$ cat src/rtl/controle_pilha_pkg.sv
// Shared types for the stack calculator control unit: FSM state encoding and error codes.
package controle_pilha_pkg;

    typedef enum logic [2:0] {
        OCIOSO,
        EMPILHA_DADO,
        INICIA_ULA,
        AGUARDA_ULA,
        DESEMPILHA,
        EMPILHA_RES,
        ERRO
    } estado_t;

    localparam logic [1:0] ERRO_NENHUM  = 2'd0;
    localparam logic [1:0] ERRO_CHEIA   = 2'd1;
    localparam logic [1:0] ERRO_VAZIA   = 2'd2;
    localparam logic [1:0] ERRO_TIMEOUT = 2'd3;

endpackage

$ cat src/rtl/controle_pilha_param_detector_borda.sv
// Rising-edge detector for an already-debounced synchronous key level.
module detector_borda (
    input  logic clk_i,
    input  logic reset_i,
    input  logic sinal_i,
    output logic sobe_o
);

    logic sinal_q;

    always_ff @(posedge clk_i) begin
        if (reset_i) begin
            sinal_q <= 1'b0;
        end else begin
            sinal_q <= sinal_i;
        end
    end

    assign sobe_o = sinal_i & ~sinal_q;

endmodule

$ cat src/rtl/controle_pilha_param.sv
// Stack calculator control unit: pushes switch data, runs ALU ops with a timeout,
// pops the consumed operands and pushes the result, reporting overflow/underflow/timeout.
module controle_pilha_param
    import controle_pilha_pkg::*;
#(
    parameter int                    DATA_W       = 8,
    parameter int                    OP_W         = 3,
    parameter int                    PROFUNDIDADE = 16,
    parameter logic [2**OP_W-1:0]    UNARIA_MASK  = 8'b1100_0000,
    parameter int                    TIMEOUT      = 255
) (
    input  logic                                 Clk,
    input  logic                                 Reset,
    input  logic                                 KEY0,
    input  logic                                 KEY1,
    input  logic [DATA_W-1:0]                    SW,
    input  logic                                 ula_pronto,
    input  logic [$clog2(PROFUNDIDADE+1)-1:0]    pilha_nivel,
    output logic                                 pilha_empilha,
    output logic                                 pilha_desempilha,
    output logic                                 pilha_sel_sw,
    output logic                                 empilha_resultado,
    output logic                                 ula_inicia,
    output logic [OP_W-1:0]                      ula_op_code,
    output logic                                 ocupado,
    output logic [1:0]                           erro
);

    localparam int NIVEL_W = $clog2(PROFUNDIDADE+1);
    localparam int CNT_W   = $clog2(TIMEOUT+1);

    estado_t            estado_q, estado_d;
    logic [OP_W-1:0]    op_q, op_d;
    logic [1:0]         n_q, n_d;
    logic [CNT_W-1:0]   tempo_q, tempo_d;
    logic [1:0]         pops_q, pops_d;
    logic [1:0]         erro_q, erro_d;

    logic               sobe0, sobe1;
    logic [OP_W-1:0]    opSw;
    logic [1:0]         nSw;
    logic               unusedSw;

    detector_borda uBorda0 (
        .clk_i   (Clk),
        .reset_i (Reset),
        .sinal_i (KEY0),
        .sobe_o  (sobe0)
    );

    detector_borda uBorda1 (
        .clk_i   (Clk),
        .reset_i (Reset),
        .sinal_i (KEY1),
        .sobe_o  (sobe1)
    );

    // Only the low bits select the op; the rest of SW is push data for the stack.
    assign opSw     = SW[OP_W-1:0];
    assign nSw      = UNARIA_MASK[opSw] ? 2'd1 : 2'd2;
    assign unusedSw = ^SW[DATA_W-1:OP_W];

    always_comb begin
        estado_d = estado_q;
        op_d     = op_q;
        n_d      = n_q;
        tempo_d  = tempo_q;
        pops_d   = pops_q;
        erro_d   = erro_q;
        case (estado_q)
            OCIOSO: begin
                if (sobe0) begin
                    if (pilha_nivel < NIVEL_W'(PROFUNDIDADE)) begin
                        estado_d = EMPILHA_DADO;
                    end else begin
                        estado_d = ERRO;
                        erro_d   = ERRO_CHEIA;
                    end
                end else if (sobe1) begin
                    op_d = opSw;
                    n_d  = nSw;
                    if (pilha_nivel >= NIVEL_W'(nSw)) begin
                        estado_d = INICIA_ULA;
                    end else begin
                        estado_d = ERRO;
                        erro_d   = ERRO_VAZIA;
                    end
                end
            end
            EMPILHA_DADO: estado_d = OCIOSO;
            INICIA_ULA: begin
                tempo_d  = '0;
                estado_d = AGUARDA_ULA;
            end
            AGUARDA_ULA: begin
                // A completion arriving in the last allowed cycle still wins over the timeout.
                if (ula_pronto) begin
                    pops_d   = n_q;
                    estado_d = DESEMPILHA;
                end else begin
                    tempo_d = tempo_q + CNT_W'(1);
                    if (tempo_d == CNT_W'(TIMEOUT)) begin
                        estado_d = ERRO;
                        erro_d   = ERRO_TIMEOUT;
                    end
                end
            end
            DESEMPILHA: begin
                pops_d = pops_q - 2'd1;
                if (pops_q == 2'd1) begin
                    estado_d = EMPILHA_RES;
                end
            end
            EMPILHA_RES: estado_d = OCIOSO;
            ERRO: begin
                if (sobe0 || sobe1) begin
                    estado_d = OCIOSO;
                    erro_d   = ERRO_NENHUM;
                end
            end
            default: estado_d = OCIOSO;
        endcase
    end

    always_ff @(posedge Clk) begin
        if (Reset) begin
            estado_q <= OCIOSO;
            op_q     <= '0;
            n_q      <= 2'd2;
            tempo_q  <= '0;
            pops_q   <= '0;
            erro_q   <= ERRO_NENHUM;
        end else begin
            estado_q <= estado_d;
            op_q     <= op_d;
            n_q      <= n_d;
            tempo_q  <= tempo_d;
            pops_q   <= pops_d;
            erro_q   <= erro_d;
        end
    end

    // Moore decode: every output depends only on registered state.
    always_comb begin
        pilha_empilha     = 1'b0;
        pilha_desempilha  = 1'b0;
        pilha_sel_sw      = 1'b0;
        empilha_resultado = 1'b0;
        ula_inicia        = 1'b0;
        ula_op_code       = '0;
        ocupado           = (estado_q != OCIOSO) && (estado_q != ERRO);
        erro              = erro_q;
        case (estado_q)
            EMPILHA_DADO: begin
                pilha_empilha = 1'b1;
                pilha_sel_sw  = 1'b1;
            end
            INICIA_ULA: begin
                ula_inicia  = 1'b1;
                ula_op_code = op_q;
            end
            AGUARDA_ULA: ula_op_code = op_q;
            DESEMPILHA:  pilha_desempilha = 1'b1;
            EMPILHA_RES: begin
                pilha_empilha     = 1'b1;
                empilha_resultado = 1'b1;
            end
            default: ;
        endcase
    end

endmodule

$ cat config.mk
export PLATFORM = asap7
export DESIGN_NAME = controle_pilha_param
export DESIGN_NICKNAME = d
export VERILOG_FILES = /design/src/rtl/controle_pilha_pkg.sv /design/src/rtl/controle_pilha_param_detector_borda.sv /design/src/rtl/controle_pilha_param.sv
export SDC_FILE = /design/constraint.sdc
export NUM_CORES = 1
export LEC_CHECK = 0
export ABC_AREA = 1
export BUFFER_PORTS_ARGS = -buffer_cell BUFx2_ASAP7_75t_R
export CAP_MARGIN = 20
export CORE_AREA = 2.5 2.5 9.4 9.6
export CORNER = TC
export CTS_BUF_LIST = BUFx4_ASAP7_75t_R BUFx8_ASAP7_75t_R BUFx16f_ASAP7_75t_R
export DETAILED_ROUTE_END_ITERATION = 10
export DIE_AREA = 0 0 11.9 12.1
export PLACE_DENSITY = 0.66
export SLEW_MARGIN = 0
export SYNTH_ARGS = -nofsm -noshare
export SYNTH_HDL_FRONTEND = slang
export SYNTH_SLANG_ARGS = --single-unit
$ cat constraint.sdc
# times in ps, capacitances in fF
create_clock -name Clk -period 270 [get_ports Clk]
set_input_delay 27 -clock Clk [delete_from_list [all_inputs] [get_ports Clk]]
set_output_delay 27 -clock Clk [all_outputs]
set_load 2 [all_outputs]
# After elaboration in Yosys (flattened, before gate mapping)
# Memory sizes are Yosys's and may differ from the RTL's.
# Index checks and enable logic that the tools add are counted.
# W data, S select, Z words.
totals:
  register_bits: 22
  romBits: 8
  input_bits: 18
  output_inout_bits: 11
  elab_cells: 80
  mem_count: 1
mem_list:
  columns: ["name", "words", "width", "rd", "rd_clocked_by_memory_dff", "wr", "line_no", "rtl"]
  rows:
  - ["(no name shown)", 8, 1, 1, 0, 0, "controle_pilha_param.sv:60", "assign nSw = UNARIA_MASK[opSw] ? 2'd1 : 2'd2;"]
op_classes:
  add_sub_neg: 2
  magnitude_cmp: 3
  eq_ne: 18
  n_mux: 29
  bitwise_logic: 5
  reduce_logical: 14
op_table:
  columns: ["op", "count"]
  rows:
  - ["$mux W3", 9]
  - ["$mux W2", 9]
  - ["$pmux W8 S2", 1]
  - ["$ne A3 B3 Y1 const B", 5]
  - ["$pmux W3 S5", 1]
  - ["$ne A2 B2 Y1 const B", 5]
  - ["$eq A3 B3 Y1 const B", 3]
  - ["$add A8 B1 Y8 const B", 1]
  - ["$eq A8 B8 Y1 const B", 1]
  - ["$mux W8", 1]
  - ["$reduce_and A7 Y1", 1]
  - ["$eq A3 B2 Y1 const B", 2]
  - ["$mux W1", 6]
  - ["$pmux W2 S3", 1]
  - ["$reduce_bool A3 Y1", 2]
  - ["$ge A5 B2 Y1", 1]
  - ["$lt A5 B5 Y1 const B", 1]
  - ["$lt A3 B4 Y1 const B", 1]
  - ["$pmux W2 S2", 1]
  - ["$reduce_and A2 Y1", 2]
  - ["$reduce_and A4 Y1", 1]
  - ["$reduce_bool A2 Y1", 2]
  - ["$reduce_or A2 Y1", 2]
  - ["$eq A3 B1 Y1 const B", 1]
  - ["8 further kinds", 11]

# Logic depth before layout (Yosys ltp)
# Gate-level depths: netlist of run 1.
logic_depth:
  depth_word: 8
  mapped_depth: 8
  mapped_depth_nobuf: 8

# By module
# From an unflattened synthesis of run 1, not the netlist that was laid out.
unflattened:
  hier_cells: 166
  hier_area_um2: 19.610
by_module_without_submodules:
  columns: ["module", "n_inst", "cells_per_inst", "area_each_um2", "seq_area_each_um2"]
  rows:
  - ["controle_pilha_param", 1, 158, 18.327, 5.832]
  - ["detector_borda", 2, 4, 0.642, 0.292]

# Least setup slack after synthesis of run 1
# Ideal clock, no wire load.
synth_path:
  path_kind: "register to register"
  from: "register estado_q[0]"
  to: "register erro_q[0], in the netlist erro[0]"
  setup_time_ps: 20.2
  t_arrival_ps: 223.8
  required_time_ps: 249.8
  setup_slack_ps: 26.0
  path_stages_with_launch: 7
  path_buffers: 0
  synth_period_minus_slack_ps: 244.0
  path_cell_list: "DFFHQNx1 > AND3x1 > NAND2x1 > OAI21x1 > AND2x2 > AOI21x1 > NOR2x2"
synth_between:
  elab_chain_cells: 3
  word_cells_on_any_way: 12
  cone_classes: "eq/ne: 8; mux: 1; reduce/logical: 3"
synth_rtl:
  columns: ["element", "line_no", "rtl"]
  rows:
  - ["from (decl)", "controle_pilha_param.sv:32", "estado_t estado_q, estado_d;"]
  - ["from (signal assigned)", "controle_pilha_param.sv:134", "estado_q <= estado_d;"]
  - ["$eq A3 B2 Y1 (tied with other cells)", "controle_pilha_param.sv:70", "case (estado_q)"]
  - ["$ne A2 B2 Y1 (no line) (tied with other cells)", null, null]
  - ["$reduce_and A7 Y1 (no line)", null, null]
  - ["to (signal assigned)", "controle_pilha_param.sv:139", "erro_q <= erro_d;"]
  - ["to (decl)", "controle_pilha_param.sv:37", "logic [1:0] erro_q, erro_d;"]
# Several ways; a longest one is shown, not always the timed one.
# A chain may end at the register's enable or synchronous reset.

# Worst setup path in the final report of run 1
layout_path:
  from: "register estado_q[0]"
  to: "output pilha_desempilha"
layout_between:
  elab_chain_cells: 2
layout_rtl:
  columns: ["element", "line_no", "rtl"]
  rows:
  - ["$eq A3 B3 Y1", "controle_pilha_param.sv:153", "case (estado_q)"]
  - ["$mux W1", "controle_pilha_param.sv:153", null]
  - ["to (decl)", "controle_pilha_param.sv:20", "output logic pilha_desempilha,"]
# No other way between the ends.

==> reports/summary.txt, run 1 <==
Status - complete, no violations
Nets - 212
Average wire per standard cell - 1.56 um
Vias in the first global route - 1392
Aggregate global-route resource usage - 3.30%
Worst EP required - 243 ps
Register Area - 6.42 um^2
Worst path top cell family by delay - flip-flops
Syn_nets - 181
Worst path slowest cell - DFFHQNx1
Setup violators final - 0
Clk slew on worst S/H paths - 25 ps
Clk pwr share - 15.2%
DP Cell Count - 236
Grt total ovfl - 0
NetSw - 176 uW
Critical-path maximum fanout - 6
Worst EP arrival - 234 ps
Cell Area, Synth - 20.4 um^2
Yosys warns - 1
Most numerous cell in the Yosys netlist - DFFHQNx1
First-pass GRT wire length - 617 um
Kind of end point of the critical path - primary output
Register area share after synthesis - 31.5%
Max_slew headroom - 68.4%
Post-synthesis register bit count - 22
Slew Limit Fails - 0
WL final - 379 um
Pre-CTS setup slack - 12.3 ps
Min cycle time layout - 261 ps
Pleak - 21.0 nW
Crit path kind - reg2out
Crit share post-route - 96.5%
DRT iter0 DRCs - 7
DRC viols - 0
Clk root buf - BUFx4
Antenna Nets Post-Route - 0
Inserted Clock Buffers - 3
Core area - 46.3 um^2
Layout cell share with drive strength beyond 1 - 40.4%
# port buffers - 23
CP Buf/Inv Count - 3
Worst Skew - 2.73 ps
Worst Max-Slew Pin Slew - 101 ps
Seq pwr share - 33.8%
Final instance area - 24.2 um^2
Vias - 1401
Initial core utilization - 44.0%
Die width - 11.9 um
Placed cell area - 23.5 um^2
Yosys cell types - 31
Maxcap violations - 0
IO Pins - 29
CTS sink cnt - 22
Post-DP HPWL - 322 um
Post-CTS sizing - 0
Sw Share - 41.8%
H-tree depth - 1
Top-area cell type share of the netlist area - 31.5%
Final WS setup - 9.37 ps
RSZ-0062 raised after global routing - no
Mapped Avg Cell Area - 0.125 um^2
Hold Fails Final Rpt - 0
Non-Filler Instances - 243
Ant diodes - 0
Area delta synth->final - 18.7%
Worst setup SP type - flop
Post-CTS Setup Bufs - 0
Total Power - 420 uW
Hold-fix buffers at CTS - 3
Area of the multi-input gates - 12.3 um^2
Min Hold Slack - 2.76 ps
Placer Congestion - 0.495
Crit path cell chain - INVx4 -> OR3x2 -> INVx5 -> BUFx2
Combinational share of power - 51.0%
Max IR drop VDD - 3940 uV
CTS tree - built
Synth top cells by count - DFFHQNx1, INVx1, NOR2x1
Utilization after layout - 52.3%
Setup_tns - 0 ps
Hold WC Path Type - in2reg
Max Freq - 3840 MHz
Fillers - 236
Pin count of the biggest net entering global routing - 13
Largest area contributor in the netlist - DFFHQNx1
Pwr dens - 17400 nW/um^2
Vias per inst - 5.77
Max stage delay on crit path - 79 ps
Die height - 12.1 um
Pint - 245 uW
FFs w/ async S/R, synth - 0%
Top FF cell, synth - DFFHQNx1
Number of core rows - 25
Die area - 144 um^2
Top cells by area, synth - DFFHQNx1, NOR2x1, OAI21x1
Detailed Routing Iterations Pass 1 - 3
Worst-Skew Late Latency - 54 ps
Syn Inst Count - 163
Clk buf depth - 2
[metal layers]
metal  GRT usage [%]  routed length [um]
M7                 0                   0
M6                 0                   0
M5              1.34                  21
M4              1.87                  32
M3              6.34                 182
M2              6.54                 142
[kinds of logic (layout without fill, tap and decap cells)]
| logic type | after synthesis | count (layout) | synth area share, % |
|---|---|---|---|
| compound gates | 41 | 41 | 22.6 |
| xor+xnor | 4 | 4 | 3.22 |
| buf+inv | 29 | 59 | 8.15 |
| flops | 22 | 22 | 31.5 |
| simple gates | 67 | 67 | 34.5 |
[worst register-to-register path, stage delays in order (launching register included)]
cell      delay, ps
DFFHQNx1         72
INVx4            22
NAND2x2          18
AO21x1           50
OR3x1            45
NAND2x1          13
OA211x2          28
[cells in the final DEF (no fill, tap or decap), drive strengths merged]
| cell | instances |
|---|---|
| BUF | 33 |
| OA21 | 2 |
| DFFHQN | 22 |
| OAI21 | 12 |
| AOI21 | 9 |
| AND2 | 14 |
| OR2 | 2 |
| NOR2 | 24 |
| AOI211 | 1 |
| INV | 26 |
| XOR2 | 4 |
| NOR3 | 1 |
| OR3 | 3 |
| NAND2 | 10 |
| OA211 | 6 |
| AND3 | 8 |
| NAND3 | 4 |
| AO21 | 10 |
| AOI221 | 1 |
| AND4 | 1 |
[area by class of cell]
cell class | count | share of cell area (%)
Inverter | 26 | 5.67
Sequential cell | 22 | 26.5
Tap cell | 50 | 6.03
Multi-Input combinational cell | 112 | 50.9
Clock buffer | 4 | 1.99
Timing Repair Buffer | 29 | 8.92
[flip-flops by register name, indices dropped and copies added, names as in the netlist]
signal / flops
tempo_q: 8
uBorda1.sinal_q: 1
pops_q: 2
uBorda0.sinal_q: 1
estado_q: 3
n_q: 2
erro: 2
op_q: 3
[power groups by stage]
| stage | logic, mW | registers, mW | clock network [mW] |
|---|---|---|---|
| 3_3_place_gp | 0.212 | 0.146 | 0 |
| 4_1_cts | 0.216 | 0.142 | 0.0638 |
| 3_5_place_dp | 0.215 | 0.147 | 0 |
| 2_1_floorplan | 0.177 | 0.146 | 0 |
| 6_report | 0.215 | 0.142 | 0.0638 |
| 5_1_grt | 0.226 | 0.143 | 0.0676 |
[path summary, 6_finish.rpt]
path                                                from                      end  slack, ps  cells past startpoint
worst max-delay path            estado_q[0]$_SDFFE_PP0P_         pilha_desempilha          9                      4
worst max register to register  estado_q[1]$_SDFFE_PP0P_  tempo_q[3]$_SDFFE_PP0P_         12                      6
worst min-delay path                               SW[0]     op_q[0]$_SDFFE_PP0P_          3                      2
worst min register to register      op_q[2]$_SDFFE_PP0P_     op_q[2]$_SDFFE_PP0P_         56                      1
Note: power is estimated with default switching activity, not from simulation.
==> run 2, diff against run 1 <==
--- a/config.mk
+++ b/config.mk
@@ -5,14 +5,13 @@
 export SDC_FILE = /design/constraint.sdc
 export NUM_CORES = 1
 export LEC_CHECK = 0
-export ABC_AREA = 1
 export BUFFER_PORTS_ARGS = -buffer_cell BUFx2_ASAP7_75t_R
 export CAP_MARGIN = 20
-export CORE_AREA = 2.5 2.5 9.4 9.6
+export CORE_AREA = 2.5 2.5 9.1 9.3
 export CORNER = TC
 export CTS_BUF_LIST = BUFx4_ASAP7_75t_R BUFx8_ASAP7_75t_R BUFx16f_ASAP7_75t_R
 export DETAILED_ROUTE_END_ITERATION = 10
-export DIE_AREA = 0 0 11.9 12.1
+export DIE_AREA = 0 0 11.6 11.8
 export PLACE_DENSITY = 0.66
 export SLEW_MARGIN = 0
 export SYNTH_ARGS = -nofsm -noshare
==> reports/summary.txt, run 2 <==
Crit share post-route - 96.7%
Most numerous cell in the Yosys netlist - DFFHQNx1
Pwr dens - 18600 nW/um^2
Yosys cell types - 29
FFs w/ async S/R, synth - 0%
Most common cell after layout, fill and taps aside - BUFx2
Top FF cell, synth - DFFHQNx1
Nets - 207
Status - complete, no violations
Worst EP required - 243 ps
Beginning of the critical path - estado_q[0]$_SDFFE_PP0P_
Register area share after synthesis - 34.6%
Setup_tns - 0 ps
Yosys warns - 1
Cell Area, Synth - 18.6 um^2
Top cells by area, synth - DFFHQNx1, NAND2x1, AND2x2
Placer Congestion - 0.490
Registers with the most flip-flops - tempo_q x8, estado_q x3, op_q x3
Vias - 1446
Area of the multi-input gates - 10.9 um^2
Area delta synth->final - 24.0%
Crit path kind - reg2out
Post-DP HPWL - 318 um
R2r startpoint - estado_q[1]$_SDFFE_PP0P_
Pleak - 21.1 nW
Antenna Nets Post-Route - 0
Inserted Clock Buffers - 3
Initial core utilization - 43.8%
Pin count of the biggest net entering global routing - 13
Die height - 11.8 um
Non-Filler Instances - 236
Clk buf depth - 2
Max Freq - 3830 MHz
Detailed Routing Iterations Pass 1 - 3
Hold WC Path Type - in2reg
First-pass GRT wire length - 637 um
Clk root buf - BUFx4
Mapped Avg Cell Area - 0.122 um^2
Min cycle time layout - 261 ps
Maxcap violations - 0
Worst Skew - 2.40 ps
Worst Max-Slew Pin Slew - 83.0 ps
Fillers - 226
Top-area cell type share of the netlist area - 34.6%
Slew Limit Fails - 0
Grt total ovfl - 0
Synth top cells by count - DFFHQNx1, INVx1, NAND2x1
Layout cell share with drive strength beyond 1 - 43.1%
Most flop-heavy register - tempo_q
Largest area contributor in the netlist - DFFHQNx1
Kind of end point of the critical path - primary output
RSZ-0062 raised after global routing - no
Average wire per standard cell - 1.69 um
Clk slew on worst S/H paths - 25 ps
Core area - 42.3 um^2
Max_slew headroom - 74.1%
Number of core rows - 24
Die area - 137 um^2
CTS tree - built
Die width - 11.6 um
Aggregate global-route resource usage - 3.55%
Worst EP arrival - 234 ps
Max reg flops - 8
Max IR drop VDD - 4970 uV
CTS sink cnt - 22
DRT iter0 DRCs - 35
DP Cell Count - 228
# port buffers - 23
Most frequent cells in the layout - BUFx2, DFFHQNx1, INVx1, NAND2x1, BUFx3
Worst setup SP type - flop
WL final - 399 um
Setup violators final - 0
Post-synthesis register bit count - 22
Vias per inst - 6.13
Min Hold Slack - 3.25 ps
Worst min-delay path startpoint - SW[0]
H-tree depth - 1
Vias in the first global route - 1380
IO Pins - 29
Worst-Skew Late Latency - 53 ps
Ant diodes - 0
Utilization after layout - 54.4%
Register Area - 6.44 um^2
Syn_nets - 170
Syn Inst Count - 152
Critical-path maximum fanout - 8
DRC viols - 0
Hold Fails Final Rpt - 0
==> run 2: power by group <==
part / switching (mW) / internal (mW)
combinational: 0.107 / 0.107
sequential: 0.0234 / 0.126
clock: 0.0312 / 0.0326
total: 0.161 / 0.267
==> run 2: final cells by class <==
type,instances,share of cell area [%]
clock buffer,4,2.09
tap,48,6.08
multi-input combinational,107,47.4
inverter,16,3.04
sequential,22,28.0
timing repair buffer,39,13.4
==> run 2: cell families (layout without fill, tap and decap cells) <==
logic type	count (synthesis)	after routing	synth area share, %
flops	22	22	34.6
compound gates	32	32	19.6
simple gates	72	72	36.4
buf+inv	23	59	6.76
xor+xnor	3	3	2.59
==> run 2: layer usage <==
metal	vias to the layer above	global-route usage, %	wire [um]
M7	-	0	0
M6	0	0	0
M5	0	2.01	28
M4	18	1.56	38
M3	74	6.29	176
M2	755	7.59	156
M1	599	-	-
==> run 2: path summary, 6_finish.rpt <==
kind / slack [ps] / to / cells past startpoint
setup / recovery: 9 / pilha_sel_sw / 4
hold reg to reg: 68 / pops_q[0]$_SDFFE_PP0P_ / 2
setup reg to reg: 10 / erro[1]$_SDFFE_PP0P_ / 6
hold / removal: 3 / op_q[0]$_SDFFE_PP0P_ / 2
==> run 2: what timing repair did <==
action,4_1_cts,5_1_grt
hold buffers,3,0
cloned,0,0
setup buffers,0,1
resized for setup,1,2
endpoints found under the hold margin,5,0
setup endpoints to repair,2,5
==> run 2: stage by stage <==
stage | setup WS, ps | power, mW | area (um^2)
after floorplan | 5.55 | 0.316 | 18.6
final | 8.92 | 0.428 | 23.0
after global routing | 1.29 | 0.443 | 23.0
after CTS | 2.98 | 0.425 | 22.9
after detailed placement | -1.10 | 0.363 | 22.2
after global placement | -0.729 | 0.360 | 22.2
==> run 2: worst max-delay path: stages (launching register included) <==
cell and delay, ps:
DFFHQNx2 83, INVx1 27, BUFx3 24, AND3x1 24, BUFx2 22
==> run 3, diff against run 2 <==
==> constraint.sdc (replaced) <==
# times in ps, capacitances in fF
create_clock -name Clk -period 280 [get_ports Clk]
set_input_delay 28 -clock Clk [delete_from_list [all_inputs] [get_ports Clk]]
set_output_delay 28 -clock Clk [all_outputs]
set_load 2 [all_outputs]
==> reports/summary.txt, run 3 (synthesis results as in run 2) <==
M4 Track Usage GR - 1.65%
Vias in the first global route - 1409
Area of the multi-input gates - 10.9 um^2
Nets - 203
Placer Congestion - 0.486
Clk root buf - BUFx4
Ant diodes - 0
WL final - 391 um
Crit share post-route - 95.7%
Hold WC Path Type - in2reg
Worst EP required - 252 ps
Worst-Skew Late Latency - 52 ps
Register Area - 6.42 um^2
Worst Max-Slew Pin Slew - 84.1 ps
Worst setup SP type - flop
Clk buf depth - 2
Most flop-heavy register - tempo_q
Max_slew headroom - 73.7%
Pwr dens - 17500 nW/um^2
Die area - 137 um^2
IO Pins - 29
Setup_tns - 0 ps
Clk slew on worst S/H paths - 23 ps
H-tree depth - 1
Hold Fails Final Rpt - 0
Crit path cell chain - INVx1 -> BUFx3 -> AND3x1 -> BUFx2
Vias per inst - 6.30
Crit path kind - reg2out
Average wire per standard cell - 1.69 um
Hold-fix buffers at CTS - 3
Slew Limit Fails - 0
Most frequent cells in the layout - BUFx2, DFFHQNx1, INVx1, NAND2x1, AND2x2
Min Hold Slack - 5.40 ps
Total Power - 394 uW
Maxcap violations - 0
Post-CTS Setup Bufs - 0
Top Usage Layer GRT - M2
DRC viols - 0
GRT M2 Usage - 7.68%
Max stage delay on crit path - 84 ps
CTS tree - built
Inserted Clock Buffers - 3
Registers with the most flip-flops - tempo_q x8, estado_q x3, op_q x3
Initial core utilization - 43.8%
Grt total ovfl - 0
Vias - 1455
Non-Filler Instances - 231
Fillers - 216
Post-DP HPWL - 315 um
Critical-path maximum fanout - 8
Core area - 42.3 um^2
Worst Skew - 2.22 ps
Number of core rows - 24
Pin count of the biggest net entering global routing - 13
Layout cell share with drive strength beyond 1 - 39.9%
Aggregate global-route resource usage - 3.58%
Die width - 11.6 um
Min cycle time layout - 268 ps
DP Cell Count - 225
Pleak - 20.2 nW
Status - complete, no violations
Antenna Nets Post-Route - 0
RSZ-0062 raised after global routing - no
Post-CTS sizing - 0
Detailed Routing Iterations Pass 1 - 2
Max IR drop VDD - 4390 uV
Worst path slowest cell - DFFHQNx1
Most common cell after layout, fill and taps aside - BUFx2
Max Freq - 3730 MHz
# port buffers - 23
DRT iter0 DRCs - 46
M3 Use GR - 6.38%
Setup violators final - 0
Die height - 11.8 um
Max reg flops - 8
Area delta synth->final - 21.3%
CTS sink cnt - 22
First-pass GRT wire length - 647 um
Worst EP arrival - 240 ps
Kind of end point of the critical path - primary output
==> run 3: power by group <==
group          switching (mW)  internal [mW]  total, mW
clock                  0.0273         0.0196     0.0469
combinational           0.106          0.102      0.208
sequential             0.0183          0.121      0.139
==> run 3: through the flow <==
stage               utilization (%)  worst slack (ps)  area (um^2)
finish                         53.2              12.0         22.5
global route                   53.2              4.32         22.5
CTS                            53.2              11.6         22.5
detailed placement             51.9              16.1         22.0
global placement               51.9              17.9         22.0
floorplan                         -              15.6         18.6
==> run 3: worst paths after layout <==
path	slack, ps	start	cells past startpoint	to
worst max-delay path	12	estado_q[0]$_SDFFE_PP0P_	4	empilha_resultado
worst min-delay path	5	SW[0]	2	op_q[0]$_SDFFE_PP0P_
worst max register to register	16	estado_q[0]$_SDFFE_PP0P_	5	erro[0]$_SDFFE_PP0P_
worst min register to register	69	n_q[0]$_SDFFE_PP0P_	2	pops_q[0]$_SDFFE_PP0P_
==> run 3: worst max-delay path: cells and delay by family, from the launching register on <==
kind | cells | cell delay [ps]
and+or+nand+nor | 1 | 23
buffers and inverters | 3 | 79
DFF | 1 | 84
==> run 3: cell type report <==
class / count / share of cell area [%]
Inverter: 16 / 3.11
Tap cell: 48 / 6.22
Multi-Input combinational cell: 107 / 48.4
Timing Repair Buffer: 35 / 12.4
Sequential cell: 22 / 28.5
Clock buffer: 3 / 1.36
==> run 3: per-layer routing <==
metal | routed length [um] | up-vias | share of wire (%)
M7 | 0 | - | 0
M6 | 0 | 0 | 0
M5 | 27 | 0 | 6.9
M4 | 43 | 18 | 11
M3 | 173 | 85 | 44
M2 | 147 | 762 | 38
M1 | - | 590 | -
